===== config.mk =====
export PLATFORM = ihp-sg13g2
export DESIGN_NAME = hub_slot
export DESIGN_NICKNAME = d
export VERILOG_FILES = /design/src/rtl/hub_slot.sv
export SDC_FILE = /design/constraint.sdc
export NUM_CORES = 1
export LEC_CHECK = 0
export ABC_CLOCK_PERIOD_IN_PS = 3090
export BUFFER_PORTS_ARGS = -buffer_cell sg13g2_buf_2
export CORE_ASPECT_RATIO = 0.5
export CORE_MARGIN = 24
export CORE_UTILIZATION = 43
export CTS_CLUSTER_SIZE = 7
export DETAILED_ROUTE_END_ITERATION = 16
export PLACE_DENSITY_LB_ADDON = 0.3
export REMOVE_ABC_BUFFERS = 1
export SKIP_CTS_REPAIR_TIMING = 1
export SYNTH_ARGS = -nofsm -noshare
export SYNTH_HDL_FRONTEND = slang
export SYNTH_SLANG_ARGS = --single-unit

===== constraint.sdc =====
create_clock -name clk_cog -period 3.09 [get_ports clk_cog]
set_clock_uncertainty 0.15 [all_clocks]
set_input_delay 0.1545 -clock clk_cog [delete_from_list [all_inputs] [get_ports clk_cog]]
set_output_delay 0.1545 -clock clk_cog [all_outputs]
set_load 0.1 [all_outputs]

===== src/rtl/hub_slot.sv =====
// Round-robin hub access sequencer: one cog transaction per ena_bus cycle, driving the hub_mem port.
// Optional HUB_SLOT_SKIP_EN: skip idle slots and grant the next requesting cog instead of strict rotation.
module hub_slot (
  input  logic         clk_cog,
  input  logic         nres,
  input  logic         ena_bus,
  input  logic [7:0]   req,
  input  logic [7:0]   w,
  input  logic [31:0]  wb,
  input  logic [111:0] a,
  input  logic [255:0] d,
  output logic [7:0]   ack,
  output logic [31:0]  q,
  output logic [2:0]   slot,
  output logic         mem_w,
  output logic [3:0]   mem_wb,
  output logic [13:0]  mem_a,
  output logic [31:0]  mem_d,
  output logic         mem_ena,
  input  logic [31:0]  mem_q
);

  logic [2:0]  busy_cog;
  logic [2:0]  candidate;
  logic [2:0]  sel;
  logic        grant;
  logic [2:0]  slot_next;

  logic [13:0] cog_a  [8];
  logic [3:0]  cog_wb [8];
  logic [31:0] cog_d  [8];

  always_comb begin
    for (int k = 0; k < 8; k++) begin
      cog_a[k]  = a[14*k +: 14];
      cog_wb[k] = wb[4*k +: 4];
      cog_d[k]  = d[32*k +: 32];
    end
  end

`ifdef HUB_SLOT_SKIP_EN
  // First requesting cog at or after the slot pointer, wrapping mod 8; falls back to slot when idle.
  always_comb begin
    logic       found;
    logic [2:0] idx;
    candidate = slot;
    found     = 1'b0;
    idx       = slot;
    for (int i = 0; i < 8; i++) begin
      idx = slot + i[2:0];
      if (!found && req[idx]) begin
        candidate = idx;
        found     = 1'b1;
      end
    end
  end

  always_comb begin
    slot_next = grant ? candidate + 3'd1 : slot + 3'd1;
  end
`else
  always_comb begin
    candidate = slot;
  end

  always_comb begin
    slot_next = slot + 3'd1;
  end
`endif

  assign grant = ena_bus & req[candidate];

  // Reset pins the memory port to cog 0 fields so hub_mem sees a stable address while held.
  assign sel     = nres ? candidate : 3'd0;
  assign mem_a   = cog_a[sel];
  assign mem_wb  = cog_wb[sel];
  assign mem_d   = cog_d[sel];
  assign mem_w   = nres & grant & w[sel];
  assign mem_ena = ena_bus;

  // hub_mem registers the read on the grant edge, so its output is already valid in the ack cycle.
  assign q = mem_q;

  always_ff @(posedge clk_cog or negedge nres) begin
    if (!nres) begin
      slot     <= 3'd0;
      ack      <= 8'h00;
      busy_cog <= 3'd0;
    end else begin
      ack <= 8'h00;
      if (ena_bus) begin
        slot <= slot_next;
        if (grant) begin
          ack      <= 8'h01 << candidate;
          busy_cog <= candidate;
        end
      end
    end
  end

  ack_matches_busy_cog : assert property (@(posedge clk_cog) disable iff (!nres)
    (ack != 8'h00) |-> (ack == (8'h01 << busy_cog)));

  ack_one_hot : assert property (@(posedge clk_cog) disable iff (!nres) $onehot0(ack));

endmodule


# Yosys cells after proc, flatten, opt, wreduce, memory -nomap -nowiden
# Index checks and enable logic that the tools add are counted.
[classes]
n_lt_le_gt_ge = 3
n_bitwise = 4
n_shift = 1
muxes = 16
add_sub_neg = 1
[op_table]
columns = ["operator", "count"]
rows = [
  ["$bmux 32 s3", 1],
  ["$mux 32", 2],
  ["$bmux 14 s3", 1],
  ["$mux 14", 2],
  ["$mux 8", 2],
  ["$bmux 4 s3", 1],
  ["$lt 3x4->1 const B", 2],
  ["$mux 4", 2],
  ["$shl 1x3->8 const A", 1],
  ["$bmux 1 s3", 2],
  ["$ge 4x4->1 const B", 1],
  ["$not 3->4", 1],
  ["$add 3x1->3 const B", 1],
  ["$and 1x1->1", 3],
  ["$mux 3", 1],
  ["$mux 1", 2],
]
[totals]
regBits = 11
inputBits = 451
output_inout_bits = 95

# Depth between registers and ports, before layout
# Gate-level depths: netlist (run 1).
[logic_depth]
word_depth = 5
depth_mapped = 8
ltp_nobuf = 4

# Worst setup path after synthesis (run 1)
# OpenSTA, ideal clock, no wires.
[synth_path]
path_kind = "flip-flop to output port"
from = "reg slot[2]"
to = "out mem_a[10]"
path_buffers = 3
path_slack_ps = 454
path_stages_with_launch = 8
arrival_ps = 2332
path_cell_list = "dfrbpq_1 buf_16 nand2_2 buf_8 buf_8 mux2_1 nor2_1 nor4_1"
[synth_via]
elab_chain_len = 5
[synth_lines]
columns = ["element", "line", "text"]
rows = [
  ["start: declaration", "14", "output logic [2:0] slot,"],
  ["start signal: assignment", "92", "slot <= slot_next;"],
  ["$mux 3", "74", "assign sel = nres ? candidate : 3'd0;"],
  ["$not 3->4 (not written as such)", "75", "assign mem_a = cog_a[sel];"],
  ["$bmux 14 s3", "75", ""],
  ["$mux 14 (not written as such) (2 in series)", "75", ""],
  ["end: declaration", "17", "output logic [13:0] mem_a,"],
]
# Every way passes these cells. The select of a mux whose other input is x is not followed.

# Final worst setup path (run 1)
[layout_path]
from = "reg slot[2]"
to = "out mem_wb[0]"
[layout_via]
elab_chain_len = 5
[layout_lines]
columns = ["element", "line", "text"]
rows = [
  ["$mux 3", "74", ""],
  ["$not 3->4 (not written as such)", "76", "assign mem_wb = cog_wb[sel];"],
  ["$bmux 4 s3", "76", ""],
  ["$mux 4 (not written as such) (2 in series)", "76", ""],
  ["end: declaration", "16", "output logic [3:0] mem_wb,"],
]
# Every way passes these cells. The select of a mux whose other input is x is not followed.

==> run_summary.xml, run 1 <==
<?xml version="1.0" encoding="UTF-8"?>
<metrics>
  <group name="run_status">
    <metric name="run_status" unit="">completed</metric>
  </group>
  <group name="clocking">
    <metric name="insertion_delay" unit="ns">0.12</metric>
    <metric name="root_buffer" unit="">sg13g2_buf_8</metric>
    <metric name="tritoncts.num_buffers" unit="">3</metric>
    <metric name="cts_sinks" unit="">11</metric>
    <metric name="cts_htree_levels" unit="">1</metric>
    <metric name="tritoncts" unit="">done</metric>
    <metric name="cts.reportedPaths.clkPinSlew" unit="ns">0.03</metric>
    <metric name="cts_buffer_depth" unit="">2</metric>
  </group>
  <group name="detailed_routing">
    <metric name="route.metal3.wl" unit="um">15280</metric>
    <metric name="detail_route.drc_violations" unit="">0</metric>
    <metric name="drt-wirelength-per-cell" unit="um">43.30</metric>
    <metric name="tritonroute_pass_1_iters" unit="">4</metric>
    <metric name="detail-route-antenna-nets" unit="">0</metric>
    <metric name="detail_route.wirelength" unit="um">43050</metric>
    <metric name="metal4WireLength" unit="um">1371</metric>
    <metric name="metal2_length" unit="um">23670</metric>
    <metric name="routed-via-count" unit="">5946</metric>
    <metric name="first_iter_violations" unit="">411</metric>
    <metric name="vias_per_cell" unit="">5.982</metric>
  </group>
  <group name="power">
    <metric name="switching_share" unit="">0.5617</metric>
    <metric name="powerDensity" unit="mW/mm^2">356.3</metric>
    <metric name="share_comb_of_total_power" unit="">0.914</metric>
    <metric name="p_seq_frac" unit="">0.061</metric>
    <metric name="clock_network_fraction_of_total_power" unit="">0.025</metric>
    <metric name="power.switching" unit="mW">2.371</metric>
    <metric name="power.static_leakage" unit="nW">485.2</metric>
    <metric name="internal_power" unit="mW">1.850</metric>
    <metric name="max-vdd-ir-drop" unit="uV">8242</metric>
  </group>
  <group name="floorplan">
    <metric name="ioPinCount" unit="">546</metric>
    <metric name="die_area" unit="sq mm">0.03516</metric>
    <metric name="core_area" unit="sq mm">0.01833</metric>
    <metric name="effective_utilization_at_floorplan" unit="">0.4428</metric>
    <metric name="die_h" unit="um">145.1</metric>
    <metric name="fp-row-count" unit="">25</metric>
    <metric name="die_w" unit="um">242.3</metric>
    <metric name="well_tap_count" unit="">0</metric>
  </group>
  <group name="global_routing">
    <metric name="grt_start_max_net_pins" unit="">9</metric>
    <metric name="global_route.usage.total" unit="">0.1535</metric>
    <metric name="grt_remaining_overflow" unit="">0</metric>
    <metric name="grt_antenna_before_repair" unit="">0</metric>
    <metric name="grt_pass1_wl" unit="um">57410</metric>
    <metric name="grt_pass1_vias" unit="">6266</metric>
  </group>
  <group name="synthesis">
    <metric name="mapped_cells" unit="">525</metric>
    <metric name="yosys.area.top_type_share" unit="">0.2489</metric>
    <metric name="yosys-top-cells-count" unit="">sg13g2_nor2_1 (194), sg13g2_mux2_1 (105), sg13g2_mux4_1 (53), sg13g2_buf_1 (38), sg13g2_nor4_1 (30)</metric>
    <metric name="synth_cell_types" unit="">22</metric>
    <metric name="synth_area" unit="sq mm">0.008114</metric>
    <metric name="netlist.top_cell.by_area" unit="">sg13g2_mux4_1</metric>
    <metric name="synth_top_flop_cell" unit="">sg13g2_dfrbpq_1</metric>
    <metric name="synth_area_leaders" unit="">sg13g2_mux4_1 (25%), sg13g2_mux2_1 (23%), sg13g2_nor2_1 (17%), sg13g2_dfrbpq_1 (6.6%), sg13g2_nor4_2 (5.1%)</metric>
    <metric name="most_instantiated_library_cell_after_synthesis" unit="">sg13g2_nor2_1</metric>
    <metric name="synthesis.area_per_instance" unit="sq um">15.46</metric>
    <metric name="seq_area_frac_synth" unit="">0.06641</metric>
    <metric name="yosysWarningCount" unit="">1</metric>
    <metric name="ys_ff_latch" unit="">11</metric>
  </group>
  <group name="sta">
    <metric name="final-setup-viol-count" unit="">0</metric>
    <metric name="worst-slew-pin-transition" unit="ns">0.3362</metric>
    <metric name="fin_crit_sh" unit="">0.7715</metric>
    <metric name="report.final.slew_viol_count" unit="">0</metric>
    <metric name="slew-limit-headroom" unit="">0.8659</metric>
    <metric name="max_fanout_violation_count" unit="">0</metric>
    <metric name="fmax" unit="MHz">419.5</metric>
    <metric name="final_period_minus_worst_setup_slack" unit="ns">2.384</metric>
    <metric name="timing_hold_violations_final" unit="">0</metric>
    <metric name="fin_worst_hold_slack" unit="ns">0.07313</metric>
    <metric name="rsz0062_at_grt" unit="">false</metric>
  </group>
  <group name="final_layout">
    <metric name="n_fill_cell" unit="">1015</metric>
    <metric name="final_layout_size_suffix_gt1_frac" unit="">0.5201</metric>
    <metric name="finalInstanceArea" unit="sq mm">0.01185</metric>
    <metric name="antennaDiodeCount" unit="">0</metric>
    <metric name="nets" unit="">1446</metric>
    <metric name="layout-area-overhead-vs-synth" unit="%">46.02</metric>
  </group>
  <group name="placed_design">
    <metric name="place_hpwl" unit="um">39840</metric>
    <metric name="port_buffers" unit="">481</metric>
    <metric name="postPlaceCellArea" unit="sq mm">0.01177</metric>
    <metric name="gp_congestion" unit="">0.6007</metric>
  </group>
  <group name="flow_run">
    <metric name="cap_viol_max_count" unit="">0</metric>
  </group>
  <group name="setup_path">
    <metric name="setup_slack_of_the_most_critical_reg_to_reg_path" unit="ns">1.44</metric>
    <metric name="timing.critical_path.fanout_max" unit="">8</metric>
    <metric name="critical_setup_path_class" unit="">reg -&gt; out</metric>
    <metric name="worst_ep_required_time" unit="ns">2.79</metric>
    <metric name="reg2reg_depth" unit="">5</metric>
    <metric name="endpoint_kind" unit="">output pin</metric>
    <metric name="worst_ep_arrival_time" unit="ns">2.08</metric>
    <metric name="start_kind" unit="">register</metric>
  </group>
  <group name="hold_path">
    <metric name="holdCritPathClass" unit="">in -&gt; reg</metric>
    <metric name="worstHoldPathCells" unit="">2</metric>
  </group>
</metrics>
area by class of cell:
cell class | count | area, sq um | share of cell area
clock buffer | 3 | 70.76 | 0.005972
clock inverter | 1 | 5.443 | 0.0004594
inverter | 1 | 5.443 | 0.0004594
timing repair buffer | 549 | 4859 | 0.4101
multi-input combinational | 429 | 6369 | 0.5375
sequential | 11 | 538.9 | 0.04548
worst max-delay path, stage by stage, from the launching register on:
cell,delay (ns)
sg13g2_dfrbpq_1,0.22
sg13g2_buf_1,0.21
sg13g2_buf_1,0.24
sg13g2_buf_1,0.20
sg13g2_buf_1,0.29
sg13g2_mux4_1,0.23
sg13g2_nor2_1,0.04
sg13g2_nor4_1,0.23
sg13g2_buf_2,0.30
state kept, by name, indices dropped and copies added, names as in the netlist:
| signal | count |
|---|---|
| ack | 8 |
| slot | 3 |
final timing paths:
check	start	end
worst max register to register	slot[2]$_DFFE_PN0P_	ack[5]$_DFF_PN0_
min in group asynchronous	nres	slot[2]$_DFFE_PN0P_
max in group asynchronous	nres	ack[0]$_DFF_PN0_
worst max-delay path	slot[2]$_DFFE_PN0P_	mem_wb[0]
worst min register to register	slot[2]$_DFFE_PN0P_	slot[2]$_DFFE_PN0P_
worst min-delay path	ena_bus	slot[0]$_DFFE_PN0P_
power groups by stage:
stage	Combinational, mW	Clock [mW]	Sequential [mW]
after global routing	4.03	0.115	0.260
final	3.86	0.106	0.258
after CTS	3.84	0.109	0.258
after global placement	3.79	0	0.258
after detailed placement	3.83	0	0.260
after floorplan	3.21	0	0.623
layout by cell type (no fill, tap or decap), types with 2 or more instances in the layout:
master | Yosys | layout
sg13g2_inv_1 | 1 | 2
sg13g2_buf_8 | 17 | 3
sg13g2_nand3_1 | 2 | 2
sg13g2_buf_2 | 15 | 482
sg13g2_nand2_2 | 2 | 2
sg13g2_nor4_1 | 30 | 30
sg13g2_nor4_2 | 19 | 19
sg13g2_dfrbpq_1 | 11 | 11
sg13g2_mux2_1 | 105 | 105
sg13g2_xnor2_1 | 2 | 2
sg13g2_nor2_2 | 10 | 10
sg13g2_or2_1 | 2 | 2
sg13g2_buf_1 | 38 | 67
sg13g2_nand2b_1 | 4 | 4
sg13g2_nor2_1 | 194 | 194
sg13g2_nand2_1 | 3 | 3
sg13g2_mux4_1 | 53 | 53
stage by stage:
| step | utilization | total power [mW] | setup TNS (ns) | std cells | setup WS, ns |
|---|---|---|---|---|---|
| floorplan | - | 3.837 | -145.30 | 441 | -3.070 |
| global placement | 0.6424 | 4.052 | 0 | 990 | 0.9514 |
| detailed placement | 0.6424 | 4.094 | 0 | 990 | 0.8132 |
| CTS | 0.6465 | 4.210 | 0 | 994 | 0.6706 |
| global route | 0.6465 | 4.407 | 0 | 994 | 0.5248 |
| finish | 0.6465 | 4.222 | 0 | 994 | 0.7061 |
routing by layer:
layer | vias up | GRT usage | part of all wire
Metal1 | 2862 | - | -
Metal2 | 2818 | 0.3906 | 0.55
Metal3 | 240 | 0.2007 | 0.36
Metal4 | 26 | 0.002216 | 0.032
Metal5 | - | 0.03710 | 0.063
cells by family (layout without fill, tap and decap cells):
logic type / count (synthesis) / count (layout) / synth area share
buffers and inverters: 85 / 554 / 0.1487
xor gates and xnor gates: 3 / 3 / 0.005367
DFF: 11 / 11 / 0.06641
and+or+nand+nor: 267 / 267 / 0.2941
AOI/OAI and AO/OA: 1 / 1 / 0.001789
muxes: 158 / 158 / 0.4837
Note: power is estimated with default switching activity, not from simulation.
==> inputs of run 2 (changes only) <==
--- a/config.mk
+++ b/config.mk
@@ -5,11 +5,11 @@
 export SDC_FILE = /design/constraint.sdc
 export NUM_CORES = 1
 export LEC_CHECK = 0
-export ABC_CLOCK_PERIOD_IN_PS = 3090
+export ABC_CLOCK_PERIOD_IN_PS = 2400
 export BUFFER_PORTS_ARGS = -buffer_cell sg13g2_buf_2
 export CORE_ASPECT_RATIO = 0.5
 export CORE_MARGIN = 24
-export CORE_UTILIZATION = 43
+export CORE_UTILIZATION = 40
 export CTS_CLUSTER_SIZE = 7
 export DETAILED_ROUTE_END_ITERATION = 16
 export PLACE_DENSITY_LB_ADDON = 0.3
==> constraint.sdc (replaced) <==
create_clock -name clk_cog -period 2.4 [get_ports clk_cog]
set_clock_uncertainty 0.15 [all_clocks]
set_input_delay 0.12 -clock clk_cog [delete_from_list [all_inputs] [get_ports clk_cog]]
set_output_delay 0.12 -clock clk_cog [all_outputs]
set_load 0.1 [all_outputs]
==> run_summary.xml, run 2 (synthesis results as in run 1) <==
<?xml version="1.0" encoding="UTF-8"?>
<metrics>
  <group name="sta">
    <metric name="fmax" unit="MHz">476.9</metric>
    <metric name="worst-slew-pin-transition" unit="ns">0.3989</metric>
    <metric name="slew-limit-headroom" unit="">0.8409</metric>
    <metric name="final-setup-viol-count" unit="">0</metric>
    <metric name="max_fanout_violation_count" unit="">0</metric>
    <metric name="rsz0062_at_grt" unit="">false</metric>
    <metric name="post_layout_worst_setup_margin" unit="ns">0.3031</metric>
    <metric name="final_period_minus_worst_setup_slack" unit="ns">2.097</metric>
    <metric name="fin_crit_sh" unit="">0.8737</metric>
    <metric name="report.final.slew_viol_count" unit="">0</metric>
    <metric name="timing_hold_violations_final" unit="">0</metric>
  </group>
  <group name="final_layout">
    <metric name="finalInstanceArea" unit="sq mm">0.01315</metric>
    <metric name="layout_common_cells" unit="">sg13g2_buf_2 (449), sg13g2_nor2_1 (194), sg13g2_mux2_1 (105)</metric>
    <metric name="flip_flop_count_of_the_largest_register_all_copies_and_words_added" unit="">8</metric>
    <metric name="leading_cell_type_in_the_layout_fill_and_taps_excluded" unit="">sg13g2_buf_2</metric>
    <metric name="n_fill_cell" unit="">942</metric>
    <metric name="final_layout_size_suffix_gt1_frac" unit="">0.5214</metric>
    <metric name="max_flop_register" unit="">ack</metric>
    <metric name="post-route-util" unit="">0.6920</metric>
    <metric name="layout-area-overhead-vs-synth" unit="%">62.10</metric>
    <metric name="largest_registers" unit="">ack x8, slot x3</metric>
    <metric name="final-instance-count-excl-fill" unit="">1005</metric>
    <metric name="antennaDiodeCount" unit="">0</metric>
    <metric name="nets" unit="">1457</metric>
  </group>
  <group name="setup_path">
    <metric name="timing.critical_path.fanout_max" unit="">8</metric>
    <metric name="worst_ep_required_time" unit="ns">2.13</metric>
    <metric name="worst_ep_arrival_time" unit="ns">1.83</metric>
    <metric name="worstSetupStartpoint" unit="">slot[2]$_DFFE_PN0P_</metric>
    <metric name="reg2reg_from" unit="">slot[2]$_DFFE_PN0P_</metric>
    <metric name="endpoint_kind" unit="">output pin</metric>
    <metric name="critical_setup_path_class" unit="">reg -&gt; out</metric>
    <metric name="start_kind" unit="">register</metric>
  </group>
  <group name="power">
    <metric name="power.total" unit="mW">6.519</metric>
    <metric name="powerDensity" unit="mW/mm^2">495.6</metric>
    <metric name="power.static_leakage" unit="nW">492.5</metric>
    <metric name="max-vdd-ir-drop" unit="uV">9270</metric>
  </group>
  <group name="clocking">
    <metric name="root_buffer" unit="">sg13g2_buf_8</metric>
    <metric name="cts_sinks" unit="">11</metric>
    <metric name="cts.reportedPaths.clkPinSlew" unit="ns">0.03</metric>
    <metric name="cts_buffer_depth" unit="">2</metric>
    <metric name="tritoncts" unit="">done</metric>
    <metric name="insertion_delay" unit="ns">0.13</metric>
    <metric name="cts_htree_levels" unit="">1</metric>
    <metric name="tritoncts.num_buffers" unit="">3</metric>
  </group>
  <group name="global_routing">
    <metric name="grt_remaining_overflow" unit="">0</metric>
    <metric name="grt_pass1_wl" unit="um">60140</metric>
    <metric name="grt_start_max_net_pins" unit="">9</metric>
    <metric name="grt_pass1_vias" unit="">6329</metric>
    <metric name="global_route.usage.total" unit="">0.1548</metric>
    <metric name="grt_antenna_before_repair" unit="">0</metric>
  </group>
  <group name="floorplan">
    <metric name="core_area" unit="sq mm">0.01901</metric>
    <metric name="ioPinCount" unit="">546</metric>
    <metric name="die_h" unit="um">148.7</metric>
    <metric name="fp-row-count" unit="">25</metric>
    <metric name="die_area" unit="sq mm">0.03709</metric>
    <metric name="well_tap_count" unit="">0</metric>
    <metric name="die_w" unit="um">249.4</metric>
    <metric name="effective_utilization_at_floorplan" unit="">0.4269</metric>
  </group>
  <group name="placed_design">
    <metric name="preCtsSetupSlack" unit="ns">0.4539</metric>
    <metric name="port_buffers" unit="">481</metric>
    <metric name="gp_congestion" unit="">0.6345</metric>
    <metric name="number_of_instances_in_the_placed_design" unit="">1001</metric>
    <metric name="postPlaceCellArea" unit="sq mm">0.01308</metric>
    <metric name="place_hpwl" unit="um">42710</metric>
  </group>
  <group name="detailed_routing">
    <metric name="routed-via-count" unit="">6151</metric>
    <metric name="detail-route-antenna-nets" unit="">0</metric>
    <metric name="route.metal3.wl" unit="um">16070</metric>
    <metric name="drt-wirelength-per-cell" unit="um">46.06</metric>
    <metric name="metal4WireLength" unit="um">1962</metric>
    <metric name="tritonroute_pass_1_iters" unit="">5</metric>
    <metric name="metal2_length" unit="um">24990</metric>
    <metric name="detail_route.drc_violations" unit="">0</metric>
    <metric name="vias_per_cell" unit="">6.120</metric>
    <metric name="first_iter_violations" unit="">529</metric>
    <metric name="detail_route.wirelength" unit="um">46290</metric>
  </group>
  <group name="hold_path">
    <metric name="holdCritPathClass" unit="">in -&gt; reg</metric>
    <metric name="hold_path_startpoint" unit="">ena_bus</metric>
  </group>
  <group name="flow_run">
    <metric name="cap_viol_max_count" unit="">0</metric>
  </group>
  <group name="run_status">
    <metric name="run_status" unit="">completed</metric>
  </group>
</metrics>
==> run 2: area by class of cell <==
| type | instances | area (sq um) | area share |
|---|---|---|---|
| multi-input cells | 429 | 6369 | 0.4842 |
| repair buffers | 560 | 6164 | 0.4686 |
| flip-flops and latches | 11 | 538.9 | 0.04097 |
| clock buffers | 3 | 70.76 | 0.005380 |
| clock inverters | 1 | 5.443 | 0.0004138 |
| inverters | 1 | 5.443 | 0.0004138 |
==> run 2: final timing paths <==
kind	cells past startpoint	slack, ns	end
hold / removal	2	0.04	slot[0]$_DFFE_PN0P_
max in group asynchronous	4	1.32	ack[2]$_DFF_PN0_
setup / recovery	6	0.30	mem_wb[1]
min in group asynchronous	3	0.39	slot[2]$_DFFE_PN0P_
hold reg to reg	2	0.31	slot[1]$_DFFE_PN0P_
setup reg to reg	4	0.85	ack[6]$_DFF_PN0_
==> run 2: report_power, final <==
part	switching, mW	total (mW)	internal (mW)
registers	0.0282	0.338	0.309
clock network	0.0514	0.145	0.0935
logic	3.16	6.04	2.88
==> run 2: routing by layer <==
metal,GRT usage,part of all wire
Metal3,0.1984,0.35
Metal2,0.3956,0.54
Metal4,0.001073,0.042
Metal5,0.04264,0.071
==> run 2: per-stage QoR <==
step	setup TNS (ns)	hold WS (ns)
final	0	0.04078
after global placement	0	0.09266
after detailed placement	0	0.09266
after floorplan	-185.32	0.04319
after global routing	0	0.04554
after CTS	0	0.03705
==> run 2: critical path, cell delays in order, from the launching register on <==
cell and delay, ns:
sg13g2_dfrbpq_1 0.30, sg13g2_buf_1 0.32, sg13g2_buf_1 0.32, sg13g2_mux4_1 0.23, sg13g2_nor2_1 0.04, sg13g2_nor4_1 0.30
sg13g2_buf_16 0.18
==> inputs of run 3 (changes only) <==
--- a/config.mk
+++ b/config.mk
@@ -5,11 +5,11 @@
 export SDC_FILE = /design/constraint.sdc
 export NUM_CORES = 1
 export LEC_CHECK = 0
-export ABC_CLOCK_PERIOD_IN_PS = 2400
+export ABC_CLOCK_PERIOD_IN_PS = 2580
 export BUFFER_PORTS_ARGS = -buffer_cell sg13g2_buf_2
 export CORE_ASPECT_RATIO = 0.5
 export CORE_MARGIN = 24
-export CORE_UTILIZATION = 40
+export CORE_UTILIZATION = 43
 export CTS_CLUSTER_SIZE = 7
 export DETAILED_ROUTE_END_ITERATION = 16
 export PLACE_DENSITY_LB_ADDON = 0.3
==> constraint.sdc (replaced) <==
create_clock -name clk_cog -period 2.58 [get_ports clk_cog]
set_clock_uncertainty 0.15 [all_clocks]
set_input_delay 0.129 -clock clk_cog [delete_from_list [all_inputs] [get_ports clk_cog]]
set_output_delay 0.129 -clock clk_cog [all_outputs]
set_load 0.1 [all_outputs]
==> run_summary.xml, run 3 (synthesis results as in run 1) <==
<?xml version="1.0" encoding="UTF-8"?>
<metrics>
  <group name="run_status">
    <metric name="run_status" unit="">completed</metric>
  </group>
  <group name="sta">
    <metric name="fmax" unit="MHz">469.3</metric>
    <metric name="fin_crit_sh" unit="">0.8259</metric>
    <metric name="report.final.slew_viol_count" unit="">0</metric>
    <metric name="final_period_minus_worst_setup_slack" unit="ns">2.131</metric>
    <metric name="slew-limit-headroom" unit="">0.8377</metric>
    <metric name="worst-slew-pin-transition" unit="ns">0.4071</metric>
    <metric name="rsz0062_at_grt" unit="">false</metric>
    <metric name="post_layout_worst_setup_margin" unit="ns">0.4492</metric>
    <metric name="max_fanout_violation_count" unit="">0</metric>
    <metric name="final-setup-viol-count" unit="">0</metric>
    <metric name="timing_hold_violations_final" unit="">0</metric>
  </group>
  <group name="global_routing">
    <metric name="grt_pass1_vias" unit="">6406</metric>
    <metric name="global_route.usage.total" unit="">0.1528</metric>
    <metric name="grt_pass1_wl" unit="um">57300</metric>
    <metric name="grt_start_max_net_pins" unit="">9</metric>
    <metric name="grt_remaining_overflow" unit="">0</metric>
    <metric name="grt_antenna_before_repair" unit="">0</metric>
  </group>
  <group name="floorplan">
    <metric name="fp-row-count" unit="">25</metric>
    <metric name="ioPinCount" unit="">546</metric>
    <metric name="core_area" unit="sq mm">0.01833</metric>
    <metric name="well_tap_count" unit="">0</metric>
    <metric name="die_area" unit="sq mm">0.03516</metric>
    <metric name="die_w" unit="um">242.3</metric>
    <metric name="die_h" unit="um">145.1</metric>
    <metric name="effective_utilization_at_floorplan" unit="">0.4428</metric>
  </group>
  <group name="detailed_routing">
    <metric name="route.metal3.wl" unit="um">15240</metric>
    <metric name="first_iter_violations" unit="">474</metric>
    <metric name="detail-route-antenna-nets" unit="">0</metric>
    <metric name="vias_per_cell" unit="">6.034</metric>
    <metric name="routed-via-count" unit="">6046</metric>
    <metric name="drt-wirelength-per-cell" unit="um">42.94</metric>
    <metric name="metal4WireLength" unit="um">1145</metric>
    <metric name="tritonroute_pass_1_iters" unit="">4</metric>
    <metric name="detail_route.wirelength" unit="um">43030</metric>
    <metric name="detail_route.drc_violations" unit="">0</metric>
    <metric name="metal2_length" unit="um">23920</metric>
  </group>
  <group name="final_layout">
    <metric name="max_flop_register" unit="">ack</metric>
    <metric name="largest_registers" unit="">ack x8, slot x3</metric>
    <metric name="layout-area-overhead-vs-synth" unit="%">48.10</metric>
    <metric name="finalInstanceArea" unit="sq mm">0.01202</metric>
    <metric name="final_layout_size_suffix_gt1_frac" unit="">0.5170</metric>
    <metric name="leading_cell_type_in_the_layout_fill_and_taps_excluded" unit="">sg13g2_buf_2</metric>
    <metric name="flip_flop_count_of_the_largest_register_all_copies_and_words_added" unit="">8</metric>
    <metric name="antennaDiodeCount" unit="">0</metric>
    <metric name="nets" unit="">1454</metric>
    <metric name="layout_common_cells" unit="">sg13g2_buf_2 (477), sg13g2_nor2_1 (194), sg13g2_mux2_1 (105)</metric>
  </group>
  <group name="power">
    <metric name="power.static_leakage" unit="nW">476.1</metric>
    <metric name="powerDensity" unit="mW/mm^2">430.3</metric>
    <metric name="max-vdd-ir-drop" unit="uV">6802</metric>
  </group>
  <group name="setup_path">
    <metric name="worst_ep_required_time" unit="ns">2.30</metric>
    <metric name="crit_family" unit="">buffers and inverters</metric>
    <metric name="path_common_cell" unit="">sg13g2_buf_1</metric>
    <metric name="worst_ep_arrival_time" unit="ns">1.85</metric>
    <metric name="slowest_cp_cell" unit="">sg13g2_nor4_1</metric>
    <metric name="endpoint_kind" unit="">output pin</metric>
    <metric name="crit_path_max_incr_delay" unit="ns">0.33</metric>
    <metric name="crit_chain" unit="">buf_1 &gt; buf_1 &gt; buf_1 &gt; mux4_1 &gt; nor2_1 &gt; nor4_1 &gt; buf_16</metric>
    <metric name="timing.critical_path.fanout_max" unit="">8</metric>
    <metric name="critical_setup_path_class" unit="">reg -&gt; out</metric>
    <metric name="start_kind" unit="">register</metric>
    <metric name="critical_path.n_buffers_inverters" unit="">4</metric>
  </group>
  <group name="placed_design">
    <metric name="preCtsSetupSlack" unit="ns">0.5523</metric>
    <metric name="place_hpwl" unit="um">39840</metric>
    <metric name="postPlaceCellArea" unit="sq mm">0.01194</metric>
    <metric name="port_buffers" unit="">481</metric>
    <metric name="gp_congestion" unit="">0.6067</metric>
  </group>
  <group name="clocking">
    <metric name="root_buffer" unit="">sg13g2_buf_8</metric>
    <metric name="cts_htree_levels" unit="">1</metric>
    <metric name="tritoncts" unit="">done</metric>
    <metric name="tritoncts.num_buffers" unit="">3</metric>
    <metric name="insertion_delay" unit="ns">0.13</metric>
    <metric name="cts.reportedPaths.clkPinSlew" unit="ns">0.03</metric>
    <metric name="cts_buffer_depth" unit="">2</metric>
    <metric name="cts_sinks" unit="">11</metric>
  </group>
  <group name="flow_run">
    <metric name="cap_viol_max_count" unit="">0</metric>
  </group>
  <group name="hold_path">
    <metric name="holdCritPathClass" unit="">in -&gt; reg</metric>
  </group>
</metrics>
[run 3: changes by cell type in the layout (fill, tap and decap cells not counted), sizes merged]
cell	previous run	this run
buf	563	560
[run 3: final timing paths]
kind / startpoint / to / slack (ns) / depth (start not counted)
max reg2reg: slot[0]$_DFFE_PN0P_ / ack[5]$_DFF_PN0_ / 1.20 / 5
max in group asynchronous: nres / ack[1]$_DFF_PN0_ / 1.04 / 6
min reg2reg: slot[0]$_DFFE_PN0P_ / slot[0]$_DFFE_PN0P_ / 0.35 / 2
min: ena_bus / slot[0]$_DFFE_PN0P_ / 0.05 / 2
max: slot[1]$_DFFE_PN0P_ / mem_d[19] / 0.45 / 7
min in group asynchronous: nres / slot[2]$_DFFE_PN0P_ / 0.98 / 5
[run 3: routing by layer]
layer,up-vias,track usage,share of wire
Metal1,2884,-,-
Metal2,2895,0.3881,0.56
Metal3,241,0.2013,0.35
Metal4,26,0.0008616,0.027
Metal5,-,0.03710,0.063
[run 3: worst register-to-register path, delay by kind of cell, from the launching register on]
kind	cells	stage delay (ns)
buffers and inverters	2	0.37
DFF	1	0.24
muxes	1	0.21
and+or+nand+nor	2	0.28
[run 3: power by group]
part / internal [mW] / switching, mW
registers: 0.288 / 0.0310
clock network: 0.0868 / 0.0421
logic: 1.93 / 2.79
[run 3: cell type report]
| cell class | count | area (sq um) |
|---|---|---|
| Clock buffer | 3 | 70.76 |
| Clock inverter | 1 | 5.443 |
| Sequential cell | 11 | 538.9 |
| Timing Repair Buffer | 557 | 5028 |
| Fill cell | 1011 | 6309 |
| Inverter | 1 | 5.443 |
| Multi-Input combinational cell | 429 | 6369 |
[run 3: per-stage QoR]
step	hold WS (ns)	total power [mW]	std cells	util	TNS (ns)
finish	0.04812	5.170	1002	0.6557	0
global route	0.06450	5.391	1002	0.6557	0
CTS	0.05346	5.159	1002	0.6557	0
detailed placement	0.1087	5.020	998	0.6516	0
global placement	0.1087	4.967	998	0.6516	0
floorplan	0.05219	4.469	441	-	-174.81
